<file path="src/rtl/hazard_ctrl_unit.sv">
// hazard_ctrl_unit: pipeline hazard controller for a 5-stage MIPS core.
// Each cycle it decides whether PC, IF/ID, ID/EX and EX/MEM advance, hold,
// flush or take a bubble. It covers load-use stalls, taken-branch and jump
// flushes, and multi-cycle data-memory freezes. It also keeps saturating
// stall and flush performance counters.
// Ports:
//   clk_i, rst_i          clock (rising edge), asynchronous active-low reset
//   IFID_rs_i/rt_i        source registers of the instruction in ID
//   IFID_IsJump_i         instruction in ID is a jump
//   IDEX_rt_i             rt of the instruction in EX
//   IDEX_MemToReg_i       instruction in EX is a load
//   BranchTaken_i         branch in EX resolved taken
//   EXMEM_MemAcc_i        instruction in MEM accesses data memory
//   *_o control           combinational pipeline-register controls
//   stall_cnt_o           saturating count of cycles with PCWrite_o=0
//   flush_cnt_o           saturating count of cycles with IFID_Flush_o=1
module hazard_ctrl_unit #(
   parameter int unsigned MEM_WAIT_CYCLES = 2,
   parameter int unsigned CNT_W           = 16
) (
   input  logic             clk_i,
   input  logic             rst_i,
   input  logic [4:0]       IFID_rs_i,
   input  logic [4:0]       IFID_rt_i,
   input  logic             IFID_IsJump_i,
   input  logic [4:0]       IDEX_rt_i,
   input  logic             IDEX_MemToReg_i,
   input  logic             BranchTaken_i,
   input  logic             EXMEM_MemAcc_i,
   output logic             PCWrite_o,
   output logic             IFID_Write_o,
   output logic             IFID_Flush_o,
   output logic             IDEX_Bubble_o,
   output logic             IDEX_Hold_o,
   output logic             EXMEM_Hold_o,
   output logic             MEMWB_Bubble_o,
   output logic [CNT_W-1:0] stall_cnt_o,
   output logic [CNT_W-1:0] flush_cnt_o
);

   localparam int unsigned WCNT_W = (MEM_WAIT_CYCLES > 1) ? $clog2(MEM_WAIT_CYCLES) : 1;
   localparam bit          MEM_EN = (MEM_WAIT_CYCLES != 0);
   localparam bit          MEM_ONE = (MEM_WAIT_CYCLES == 1);

   typedef enum logic {
      ST_RUN  = 1'b0,
      ST_WAIT = 1'b1
   } state_e;

   state_e             state_q, state_d;
   logic [WCNT_W-1:0]  wcnt_q, wcnt_d;
   logic               served_q, served_d;
   logic [CNT_W-1:0]   stall_cnt_q, flush_cnt_q;

   logic newacc;
   logic freeze;
   logic lduse;

   // Hazard detection terms
   always_comb begin
      newacc = (state_q == ST_RUN) && EXMEM_MemAcc_i && !served_q && MEM_EN;
      freeze = newacc || (state_q == ST_WAIT);
      lduse  = IDEX_MemToReg_i && (IDEX_rt_i != 5'd0) &&
               ((IDEX_rt_i == IFID_rs_i) || (IDEX_rt_i == IFID_rt_i));
   end

   // State register
   always_ff @(posedge clk_i or negedge rst_i) begin
      if (!rst_i) begin
         state_q  <= ST_RUN;
         wcnt_q   <= '0;
         served_q <= 1'b0;
      end else begin
         state_q  <= state_d;
         wcnt_q   <= wcnt_d;
         served_q <= served_d;
      end
   end

   // Next-state and prioritised control outputs
   always_comb begin
      state_d        = state_q;
      wcnt_d         = wcnt_q;
      served_d       = served_q;
      PCWrite_o      = 1'b0;
      IFID_Write_o   = 1'b0;
      IFID_Flush_o   = 1'b0;
      IDEX_Bubble_o  = 1'b0;
      IDEX_Hold_o    = 1'b0;
      EXMEM_Hold_o   = 1'b0;
      MEMWB_Bubble_o = 1'b0;

      case (state_q)
         ST_RUN: begin
            if (newacc) begin
               if (MEM_ONE) begin
                  served_d = 1'b1;
               end else begin
                  state_d = ST_WAIT;
                  wcnt_d  = WCNT_W'(MEM_WAIT_CYCLES - 1);
               end
            end else begin
               // The served access has left MEM; the next one freezes in full
               served_d = 1'b0;
            end
         end
         ST_WAIT: begin
            if (wcnt_q == WCNT_W'(1)) begin
               state_d  = ST_RUN;
               wcnt_d   = '0;
               served_d = 1'b1;
            end else begin
               wcnt_d = wcnt_q - WCNT_W'(1);
            end
         end
         default: state_d = ST_RUN;
      endcase

      // Outputs follow rst_i directly so they drop without waiting for a clock
      if (!rst_i) begin
         IDEX_Bubble_o = 1'b1;
      end else if (freeze) begin
         IDEX_Hold_o    = 1'b1;
         EXMEM_Hold_o   = 1'b1;
         MEMWB_Bubble_o = 1'b1;
      end else if (BranchTaken_i) begin
         PCWrite_o     = 1'b1;
         IFID_Flush_o  = 1'b1;
         IDEX_Bubble_o = 1'b1;
      end else if (lduse) begin
         IDEX_Bubble_o = 1'b1;
      end else if (IFID_IsJump_i) begin
         PCWrite_o    = 1'b1;
         IFID_Flush_o = 1'b1;
      end else begin
         PCWrite_o    = 1'b1;
         IFID_Write_o = 1'b1;
      end
   end

   // Saturating performance counters
   always_ff @(posedge clk_i or negedge rst_i) begin
      if (!rst_i) begin
         stall_cnt_q <= '0;
         flush_cnt_q <= '0;
      end else begin
         if (!PCWrite_o && (stall_cnt_q != {CNT_W{1'b1}})) begin
            stall_cnt_q <= stall_cnt_q + CNT_W'(1);
         end
         if (IFID_Flush_o && (flush_cnt_q != {CNT_W{1'b1}})) begin
            flush_cnt_q <= flush_cnt_q + CNT_W'(1);
         end
      end
   end

   assign stall_cnt_o = stall_cnt_q;
   assign flush_cnt_o = flush_cnt_q;

endmodule

</file>
<file path="config.mk">
export PLATFORM = ihp-sg13g2
export DESIGN_NAME = hazard_ctrl_unit
export DESIGN_NICKNAME = d
export VERILOG_FILES = /design/src/rtl/hazard_ctrl_unit.sv
export SDC_FILE = /design/constraint.sdc
export NUM_CORES = 1
export LEC_CHECK = 0
export ABC_AREA = 1
export BUFFER_PORTS_ARGS = -buffer_cell sg13g2_buf_2
export CORE_ASPECT_RATIO = 1.75
export CORE_MARGIN = 22
export CORE_UTILIZATION = 48
export DETAILED_ROUTE_END_ITERATION = 7
export PLACE_DENSITY = 0.76
export SETUP_SLACK_MARGIN = 0.02
export SLEW_MARGIN = 0
export SYNTH_ARGS = -nofsm -noshare
export SYNTH_HDL_FRONTEND = slang
export SYNTH_SLANG_ARGS = --single-unit
</file>
<file path="constraint.sdc">
create_clock -name clk_i -period 1.5 [get_ports clk_i]
set_input_delay 0.225 -clock clk_i [delete_from_list [all_inputs] [get_ports clk_i]]
set_output_delay 0.225 -clock clk_i [all_outputs]
set_load 0.02 [all_outputs]
</file>
==> results of run 1 <==
critical path: stages, from the launching register on:
cell	delay, ps
dfrbpq_2	190
nand2_2	70
nor2b_2	70
nand2_2	60
nor2b_2	80
nand2_2	70
nor2b_2	70
nand2_2	60
nor2b_2	60
nand4_1	110
nor2b_1	110
nand3_1	110
buf_4	110
nand2_2	60
buf_8	100
nand2_1	50
nand2_1	30
state kept, by name, summed over array words and instances, names as in the netlist:
signal       cells
flush_cnt_o     16
stall_cnt_o     16
served_q         1
state_q          1
wcnt_q           1
worst max-delay path by stage:
stage	startpoint	endpoint	slack (ps)
after floorplan	flush_cnt_o[0]	flush_cnt_o[0]	-190
after global placement	flush_cnt_o[1]	flush_cnt_o[10]	20
after detailed placement	stall_cnt_o[0]	stall_cnt_o[10]	-100
after CTS	stall_cnt_o[1]	stall_cnt_o[5]	20
after global routing	stall_cnt_o[1]	stall_cnt_o[1]	-140
final	stall_cnt_o[1]	stall_cnt_o[1]	-30
power groups by stage:
stage	clock network (mW)	registers (mW)	logic, mW
final	0.473	1.56	0.872
after global routing	0.533	1.57	0.949
after CTS	0.482	1.56	0.845
after detailed placement	0	1.58	0.815
after global placement	0	1.57	0.792
after floorplan	0	1.67	0.404
metrics by stage:
stage | TNS (ps) | hold WS (ps) | utilization (%) | std cells | setup WS [ps]
floorplan | -3426 | 275.0 | - | 248 | -187.8
finish | -200.1 | 210.5 | 66.06 | 378 | -29.11
global placement | 0 | 287.2 | 60.46 | 344 | 18.54
detailed placement | -1041 | 297.0 | 60.46 | 344 | -99.84
global route | -2819 | 193.6 | 66.06 | 378 | -137.3
CTS | 0 | 204.2 | 64.47 | 372 | 20.22
routing by layer:
metal / global-route usage [%] / vias up / wire length [um]
Metal1: - / 1098 / -
Metal2: 22.06 / 897 / 5203
Metal3: 7.298 / 76 / 2789
Metal4: 0.2451 / 0 / 444
Metal5: 0 / - / 0
Yosys cell counts, drive strengths merged:
library cell | number | area share [%]
a21oi | 8 | 2.0
nand4 | 5 | 1.5
xnor2 | 16 | 6.3
xor2 | 10 | 3.9
and3 | 1 | 0.34
o21ai | 7 | 1.7
dfrbpq | 35 | 46
buf | 9 | 3.0
nor2 | 12 | 2.4
nand2 | 55 | 11
nor3 | 5 | 1.8
nor2b | 11 | 3.0
nand3 | 47 | 12
a22oi | 1 | 0.29
nand2b | 2 | 0.49
a21o | 1 | 0.34
nor4 | 1 | 0.29
nand3b | 2 | 0.69
inv | 19 | 2.8
and2 | 1 | 0.24
what timing repair did:
action                     CTS  global route
setup endpoints to repair   26            32
setup buffers               14             8
resized for setup            7            15
pin swaps                    9            11
logic make-up (layout without fill, tap and decap cells):
| kind of cell | count (synthesis) | in the layout | synth area share, % |
|---|---|---|---|
| buf+inv | 28 | 158 | 5.825 |
| compound gates | 17 | 17 | 4.306 |
| xor+xnor | 26 | 26 | 10.18 |
| flops | 35 | 35 | 46.26 |
| simple gates | 142 | 142 | 33.43 |
layout make-up:
type	instances	area (um2)	share of cell area (%)
clock buffer	10	137.9	2.779
timing repair buffer	124	1107	22.30
clock inverter	5	27.22	0.5484
inverter	19	107.1	2.157
multi-input combinational	185	1860	37.48
sequential	35	1724	34.73
==> qor.yml, run 1 <==
critical_path:
  worstSetupPathType: "reg -> reg"
  r2r-start: "stall_cnt_o[1]"
  arrival_ps: 1640
  cp-end-kind: "flip-flop"
  ff2ff_path_depth: 16
  critPathLaunchType: "flip-flop"
  cp.required_ps: 1610
  r2r_slack_ps: -30
  r2r_end: "stall_cnt_o[1]"
  cp_max_fo: 8
drt:
  routed_wl_um: 8437
  vias: 2071
  via_per_inst: 5.479
  ant_nets: 0
  dr.pass1.iters: 4
  drtIter0Drc: 170
  drc: 0
  routedWlPerCell_um: 22.32
cells_and_area:
  nets: 395
  final_common_cell: "buf_2"
  fillers: 395
  antennaDiodeCount: 0
  fin_area_um2: 4962
  drive_gt1_share_pct: 31.22
  final_cell_mix: "62 x buf_2, 55 x buf_1, 47 x nand3_1"
  synthToLayoutAreaGrowth_pct: 33.87
timing:
  timing.fmax_mhz: 654.0
  slew_viol_final: 0
  worstMarginPinSlew_ps: 236.0
  fin_crit_ps: 1529
  max_slew_margin_pct: 90.59
  min_period_over_period_pct: 101.9
  fin_ws_ps: -29.11
  hold_violations: 0
  setup_viol_count_final: 12
  rsz0062_at_grt: "yes"
  fin_worst_skew_ps: 5.953
  drv_fanout: 0
global_route:
  grt_pass1_vias: 1988
  grt_overflow: 0
  grt_max_degree: 9
  grt_antenna_before_repair: 0
  grt_pass1_wl_um: 13080
  grt_usage_pct: 6.895
clock_network:
  cts_buffer_depth: 2
  hold_buffers: 0
  cts_htree_levels: 3
  root_buffer: "buf_4"
  clkSinkCount: 35
  clkLatencyLatePin_ps: 230
  cts_tree: "done"
  cts_buffers: 9
  clk_pin_slew_ps: 50
flow_run:
  maxCapViolations: 0
floorplan:
  rows: 30
  nWellTaps: 0
  initial_core_util_pct: 49.35
  die_w_um: 110.4
  io-pin-count: 60
  die_area_um2: 17700
  die_y_um: 160.3
  core_area_um2: 7512
power_and_ir_drop:
  leakagePower_nw: 186.9
  pwr-share-comb_pct: 30.0
  power_switching_mw: 0.7772
  p_clk_share_pct: 16.3
  switching_share_pct: 26.73
  seq_power_share_pct: 53.7
  p_per_area_nw_per_um2: 585.9
  peakVddDrop_mv: 6.096
  total_power_mw: 2.908
  p_int_mw: 2.130
yosys:
  synthCells: 248
  ys_types: 27
  syn_area_um2: 3707
  synth_seq_cells: 35
  syn_nets: 269
  synth-seq-area-share_pct: 46.26
  postSynthAreaPerCell_um2: 14.95
  ys_warn_count: 1
placement:
  gp_congestion: 0.5134
  place_area_um2: 4541
  io_buffers: 59
  place_hpwl_um: 6513
outcome:
  violations: "negative setup slack"
  status: "finished, violations left"
hold_path:
  min_path_type: "in -> async"
Note: power is estimated with default switching activity, not from simulation.
==> inputs of run 2 (changes only) <==
--- a/config.mk
+++ b/config.mk
@@ -6,11 +6,11 @@
 export NUM_CORES = 1
 export LEC_CHECK = 0
 export ABC_AREA = 1
-export BUFFER_PORTS_ARGS = -buffer_cell sg13g2_buf_2
-export CORE_ASPECT_RATIO = 1.75
 export CORE_MARGIN = 22
-export CORE_UTILIZATION = 48
+export CORE_UTILIZATION = 56
+export CTS_CLUSTER_DIAMETER = 150
 export DETAILED_ROUTE_END_ITERATION = 7
+export DONT_BUFFER_PORTS = 1
 export PLACE_DENSITY = 0.76
 export SETUP_SLACK_MARGIN = 0.02
 export SLEW_MARGIN = 0
==> run 2 against run 1 <==
The flow still finishes with violations (negative setup slack). Setup slack improved by 7.8 ps. Final cell count down 12%. Critical path depth fell by 1. Die area is 11% lower. Combinational power decreased by 20%. Sequential power about the same. Global-route usage is essentially flat. Count of clock-buffer cells in the layout increased by 1. Worst hold slack got worse by 100 ps. Power shrank 6.8%.
==> qor.yml, run 2 (synthesized netlist as in run 1, its figures left out) <==
outcome:
  status: "finished, violations left"
  violations: "negative setup slack"
drt:
  routedWlPerCell_um: 22.37  # +0.24%
  metal4_length_um: 123  # -72%
  dr.pass1.iters: 4  # unchanged
  vias: 1866  # -9.9%
  ant_nets: 0  # unchanged
  via_per_inst: 5.637  # +2.9%
  drtIter0Drc: 63  # -63%
  wl_metal2_um: 3975  # -24%
  drc: 0  # unchanged
  routed_wl_um: 7406  # -12%
  metal3_length_um: 3307  # +19%
timing:
  hold_violations: 0  # unchanged
  worstMarginPinSlew_ps: 271.6  # +35.56 ps
  fin_crit_ps: 1521  # -7.849 ps
  min_period_over_period_pct: 101.4  # -0.52 points
  setup_viol_count_final: 8  # -4
  fin_tns_setup_ps: -72.22  # +127.8 ps
  timing.fmax_mhz: 657.3  # +0.52%
  drv_fanout: 0  # unchanged
  fin_ws_ps: -21.26  # +7.849 ps
  slew_viol_final: 0  # unchanged
  fin_worst_skew_ps: 5.897  # -0.05557 ps
  rsz0062_at_grt: "yes"
  max_slew_margin_pct: 89.17  # -1.4 points
critical_path:
  crit_path_start: "stall_cnt_o[1]"
  slowest_delay_ps: 190  # about the same
  path_depth: 15  # -1
  ff2ff_path_depth: 15  # -1
  worst-path-buf-inv: 2  # unchanged
  crit_slowest_cell: "dfrbpq_2"
  crit_chain: "nand2_2 -> nor2b_2 -> nand2_2 -> nor2b_2 -> nand2_2 -> nor2b_2 -> nand2_2 -> nor2b_2 -> nand4_1 -> nor2b_1 -> nand3_1 -> buf_2 -> buf_8 -> nand3_1 -> nand2_1"
  crit_path_end: "stall_cnt_o[6]"
  cp.required_ps: 1600  # about the same
  critPathLaunchType: "flip-flop"
  r2r_slack_ps: -20  # about the same
  r2r_end: "stall_cnt_o[6]"
  cp-end-kind: "flip-flop"
  cp_max_fo: 8  # unchanged
  r2r-start: "stall_cnt_o[1]"
  arrival_ps: 1620  # -20 ps
  worstSetupPathType: "reg -> reg"
  worst_path_dominant_cell_family: "simple AND/OR/NAND/NOR gates"
clock_network:
  cts_htree_levels: 3  # unchanged
  clk_pin_slew_ps: 50  # about the same
  root_buffer: "buf_4"
  clkLatencyLatePin_ps: 210  # -20 ps
  cts_tree: "done"
  cts_buffers: 9  # unchanged
  hold_buffers: 0  # unchanged
  cts_buffer_depth: 2  # unchanged
  clkSinkCount: 35  # unchanged
power_and_ir_drop:
  seq_power_share_pct: 57.0  # +3.3 points
  p_per_area_nw_per_um2: 611.2  # +4.3%
  p_clk_share_pct: 17.3  # +1.0 points
  p_int_mw: 2.014  # -5.4%
  switching_share_pct: 25.67  # -1.1 points
  power_switching_mw: 0.6958  # -10%
  leakagePower_nw: 144.2  # -23%
  pwr-share-comb_pct: 25.7  # -4.3 points
  peakVddDrop_mv: 8.240  # +35%
floorplan:
  initial_core_util_pct: 57.57  # +8.2 points
  rows: 21  # -30%
  die_y_um: 125.4  # -22%
  die_area_um2: 15720  # -11%
  core_area_um2: 6439  # -14%
  die_w_um: 125.4  # +14%
  io-pin-count: 60  # unchanged
  nWellTaps: 0  # unchanged
placement:
  dp.cells: 290  # -16%
  gp_congestion: 0.6000  # +17%
  place_ws_ps: -85.63  # +14.21 ps
  io_buffers: 0  # -100%
  place_hpwl_um: 5574  # -14%
cells_and_area:
  final_cell_mix: "66 x buf_1, 47 x nand3_1, 39 x nand2_1"
  fillers: 335  # -15%
  final_cells: 331  # -12%
  nets: 347  # -12%
  utilization_pct: 68.86  # +2.8 points
  synthToLayoutAreaGrowth_pct: 19.63
  final_common_cell: "buf_1"
  antennaDiodeCount: 0  # unchanged
  drive_gt1_share_pct: 16.31  # -15 points
global_route:
  grt_overflow: 0  # unchanged
  grt_usage_pct: 6.881  # -0.014 points
  grt_pass1_wl_um: 12240  # -6.4%
  grt_antenna_before_repair: 0  # unchanged
  grt_pass1_vias: 1978  # -0.50%
  grt_max_degree: 38  # +29
flow_run:
  maxCapViolations: 0  # unchanged
hold_path:
  min_path_type: "in -> async"
-- run 2: repair_timing --
item,4_1_cts,5_1_grt
pin swaps,14,15
resized for setup,5,8
setup buffers,24,3
setup endpoints to repair,28,33
-- run 2: final cells by class --
type	count	area, um2	share of cell area [%]
Sequential cell	35	1724	38.87
Clock inverter	5	27.22	0.6137
Multi-Input combinational cell	185	1840	41.49
Clock buffer	11	145.2	3.273
Inverter	19	105.2	2.373
Timing Repair Buffer	76	593.3	13.38
-- run 2: worst min path at each step --
stage | to | depth (start not counted) | slack (ps) | startpoint
floorplan | served_q | 2 | 270 | state_q
global route | state_q | 0 | 100 | rst_i
global placement | served_q | 2 | 290 | state_q
CTS | wcnt_q | 0 | 110 | rst_i
detailed placement | served_q | 2 | 300 | state_q
finish | state_q | 0 | 110 | rst_i
-- run 2: metrics by stage --
step                hold slack, ps  cell area (um2)  power, mW
floorplan                    275.0             3759      2.076
global placement             288.4             4033      2.233
detailed placement           297.5             4033      2.243
CTS                          114.1             4400      2.725
global route                 102.2             4434      2.847
finish                       109.4             4434      2.710
-- run 2: layer usage --
layer   part of all wire, %  GRT usage, %  up-vias
Metal3                   45         10.87       30
Metal5                    0             0        -
Metal1                    -             -     1003
Metal2                   54         17.45      833
Metal4                  1.7             0        0
-- run 2: power groups by stage --
stage	registers [mW]	clock network, mW	logic, mW
2_1_floorplan	1.67	0	0.404
3_3_place_gp	1.56	0	0.674
3_5_place_dp	1.56	0	0.682
4_1_cts	1.55	0.484	0.695
5_1_grt	1.55	0.517	0.776
6_report	1.54	0.470	0.696
-- run 2: worst register-to-register path: stages (launching register included) --
cell	delay (ps)
dfrbpq_2	190
nand2_2	50
nor2b_2	70
nand2_2	70
nor2b_2	70
nand2_2	70
nor2b_2	70
nand2_2	60
nor2b_2	60
nand4_1	140
nor2b_1	110
nand3_1	150
buf_2	130
buf_8	80
nand3_1	40
nand2_1	50
==> inputs of run 3 (changes only) <==
--- a/config.mk
+++ b/config.mk
@@ -12,6 +12,7 @@
 export DETAILED_ROUTE_END_ITERATION = 7
 export DONT_BUFFER_PORTS = 1
 export PLACE_DENSITY = 0.76
+export RECOVER_POWER = 100
 export SETUP_SLACK_MARGIN = 0.02
 export SLEW_MARGIN = 0
 export SYNTH_ARGS = -nofsm -noshare
==> run 3 against run 2 <==
The flow still finishes with violations (negative setup slack). Wire length about the same. Combinational power about the same. Non-clock buffer count is the same. Sequential cell count unchanged. Register-to-register slack about the same. Power fell by 0.24%. Die area unchanged. Worst hold slack about the same. First-iteration DRC count did not move. Fmax is essentially flat. Critical endpoint unchanged. Largest cell class unchanged. Highest routed layer unchanged.
==> qor.yml, run 3 (synthesized netlist as in run 1, its figures left out) <==
cells_and_area:
  utilization_pct: 68.75  # -0.11 points
  synthToLayoutAreaGrowth_pct: 19.43
  drive_gt1_share_pct: 15.11  # -1.2 points
  final_cells: 331  # unchanged
  final_common_cell: "buf_1"
  final_cell_mix: "68 x buf_1, 47 x nand3_1, 39 x nand2_1"
  antennaDiodeCount: 0  # unchanged
  nets: 347  # unchanged
  fillers: 339  # +1.2%
critical_path:
  crit_path_end: "stall_cnt_o[6]"
  cp-end-kind: "flip-flop"
  cp_max_fo: 8  # unchanged
  ff2ff_path_depth: 15  # unchanged
  crit_path_start: "stall_cnt_o[1]"
  r2r_end: "stall_cnt_o[6]"
  arrival_ps: 1620  # about the same
  worstSetupPathType: "reg -> reg"
  r2r_slack_ps: -20  # about the same
  cp.required_ps: 1600  # about the same
  r2r-start: "stall_cnt_o[1]"
  critPathLaunchType: "flip-flop"
placement:
  place_ws_ps: -85.63  # unchanged
  dp.cells: 290  # unchanged
  place_hpwl_um: 5574  # unchanged
  io_buffers: 0  # unchanged
  gp_congestion: 0.6000  # unchanged
timing:
  worstMarginPinSlew_ps: 271.6  # unchanged
  drv_fanout: 0  # unchanged
  setup_viol_count_final: 8  # unchanged
  max_slew_margin_pct: 89.17  # unchanged
  fin_worst_skew_ps: 5.923  # +0.02563 ps
  timing.fmax_mhz: 657.3  # about the same
  rsz0062_at_grt: "yes"
  fin_ws_ps: -21.28  # -0.02010 ps
  hold_violations: 0  # unchanged
  min_period_over_period_pct: 101.4  # about the same
  fin_crit_ps: 1521  # +0.02010 ps
  slew_viol_final: 0  # unchanged
  fin_tns_setup_ps: -72.34  # -0.1289 ps
clock_network:
  clkLatencyLatePin_ps: 210  # about the same
  cts_tree: "done"
  cts_buffers: 9  # unchanged
  clkSinkCount: 35  # unchanged
  cts_buffer_depth: 2  # unchanged
  root_buffer: "buf_4"
  clk_pin_slew_ps: 50  # about the same
  cts_htree_levels: 3  # unchanged
drt:
  drc: 0  # unchanged
  vias: 1863  # -0.16%
  via_per_inst: 5.628  # -0.16%
  routedWlPerCell_um: 22.37  # about the same
  drtIter0Drc: 63  # unchanged
  dr.pass1.iters: 4  # unchanged
  routed_wl_um: 7404  # about the same
  ant_nets: 0  # unchanged
floorplan:
  io-pin-count: 60  # unchanged
  die_area_um2: 15720  # unchanged
  nWellTaps: 0  # unchanged
  die_w_um: 125.4  # unchanged
  rows: 21  # unchanged
  initial_core_util_pct: 57.57  # unchanged
  core_area_um2: 6439  # unchanged
  die_y_um: 125.4  # unchanged
power_and_ir_drop:
  leakagePower_nw: 143.9  # -0.17%
  p_per_area_nw_per_um2: 610.7  # about the same
  total_power_mw: 2.704  # -0.24%
  peakVddDrop_mv: 8.238  # about the same
global_route:
  grt_usage_pct: 6.881  # unchanged
  grt_pass1_vias: 1978  # unchanged
  grt_pass1_wl_um: 12240  # unchanged
  grt_max_degree: 38  # unchanged
  grt_overflow: 0  # unchanged
  grt_antenna_before_repair: 0  # unchanged
outcome:
  violations: "negative setup slack"
  status: "finished, violations left"
flow_run:
  maxCapViolations: 0  # unchanged
hold_path:
  min_path_type: "in -> async"
-- run 3: worst max-delay path: stages, from the launching register on --
cell and delay, ps:
dfrbpq_2 190, nand2_2 50, nor2b_2 70, nand2_2 70
nor2b_2 70, nand2_2 70, nor2b_2 70, nand2_2 60
nor2b_2 60, nand4_1 140, nor2b_1 110, nand3_1 150
buf_2 130, buf_8 80, nand3_1 40, nand2_1 50
-- run 3: per-layer routing --
layer   GRT usage (%)  routed length [um]
Metal5              0                   0
Metal4              0                 116
Metal3          10.87                3308
Metal2          17.45                3978
-- run 3: worst min-delay path by stage --
stage | to | cells past startpoint
floorplan | served_q | 2
global placement | served_q | 2
detailed placement | served_q | 2
CTS | wcnt_q | 0
global route | state_q | 0
finish | state_q | 0
-- run 3: power breakdown --
| group | total (mW) | switching (mW) | internal, mW |
|---|---|---|---|
| clock | 0.470 | 0.225 | 0.245 |
| sequential | 1.54 | 0.0474 | 1.49 |
| combinational | 0.694 | 0.423 | 0.271 |
-- run 3: layout make-up --
cell class	count	area (um2)	area share [%]
repair buffers	76	589.7	13.32
clock buffers	11	145.2	3.279
clock inverters	5	27.22	0.6148
multi-input cells	185	1840	41.56
flip-flops and latches	35	1720	38.85
inverters	19	105.2	2.377
-- run 3: stage by stage --
stage / area, um2 / hold WS [ps]
finish: 4427 / 109.4
global route: 4427 / 102.2
CTS: 4400 / 114.1
detailed placement: 4033 / 297.5
global placement: 4033 / 288.4
floorplan: 3759 / 275.0
-- run 3: timing repair --
item                                    in CTS  in global routing
resized for setup                            5                  8
hold buffers                                 0                  0
endpoints found under the setup margin      28                 33
setup buffers                               24                  3
pin swaps                                   14                 15
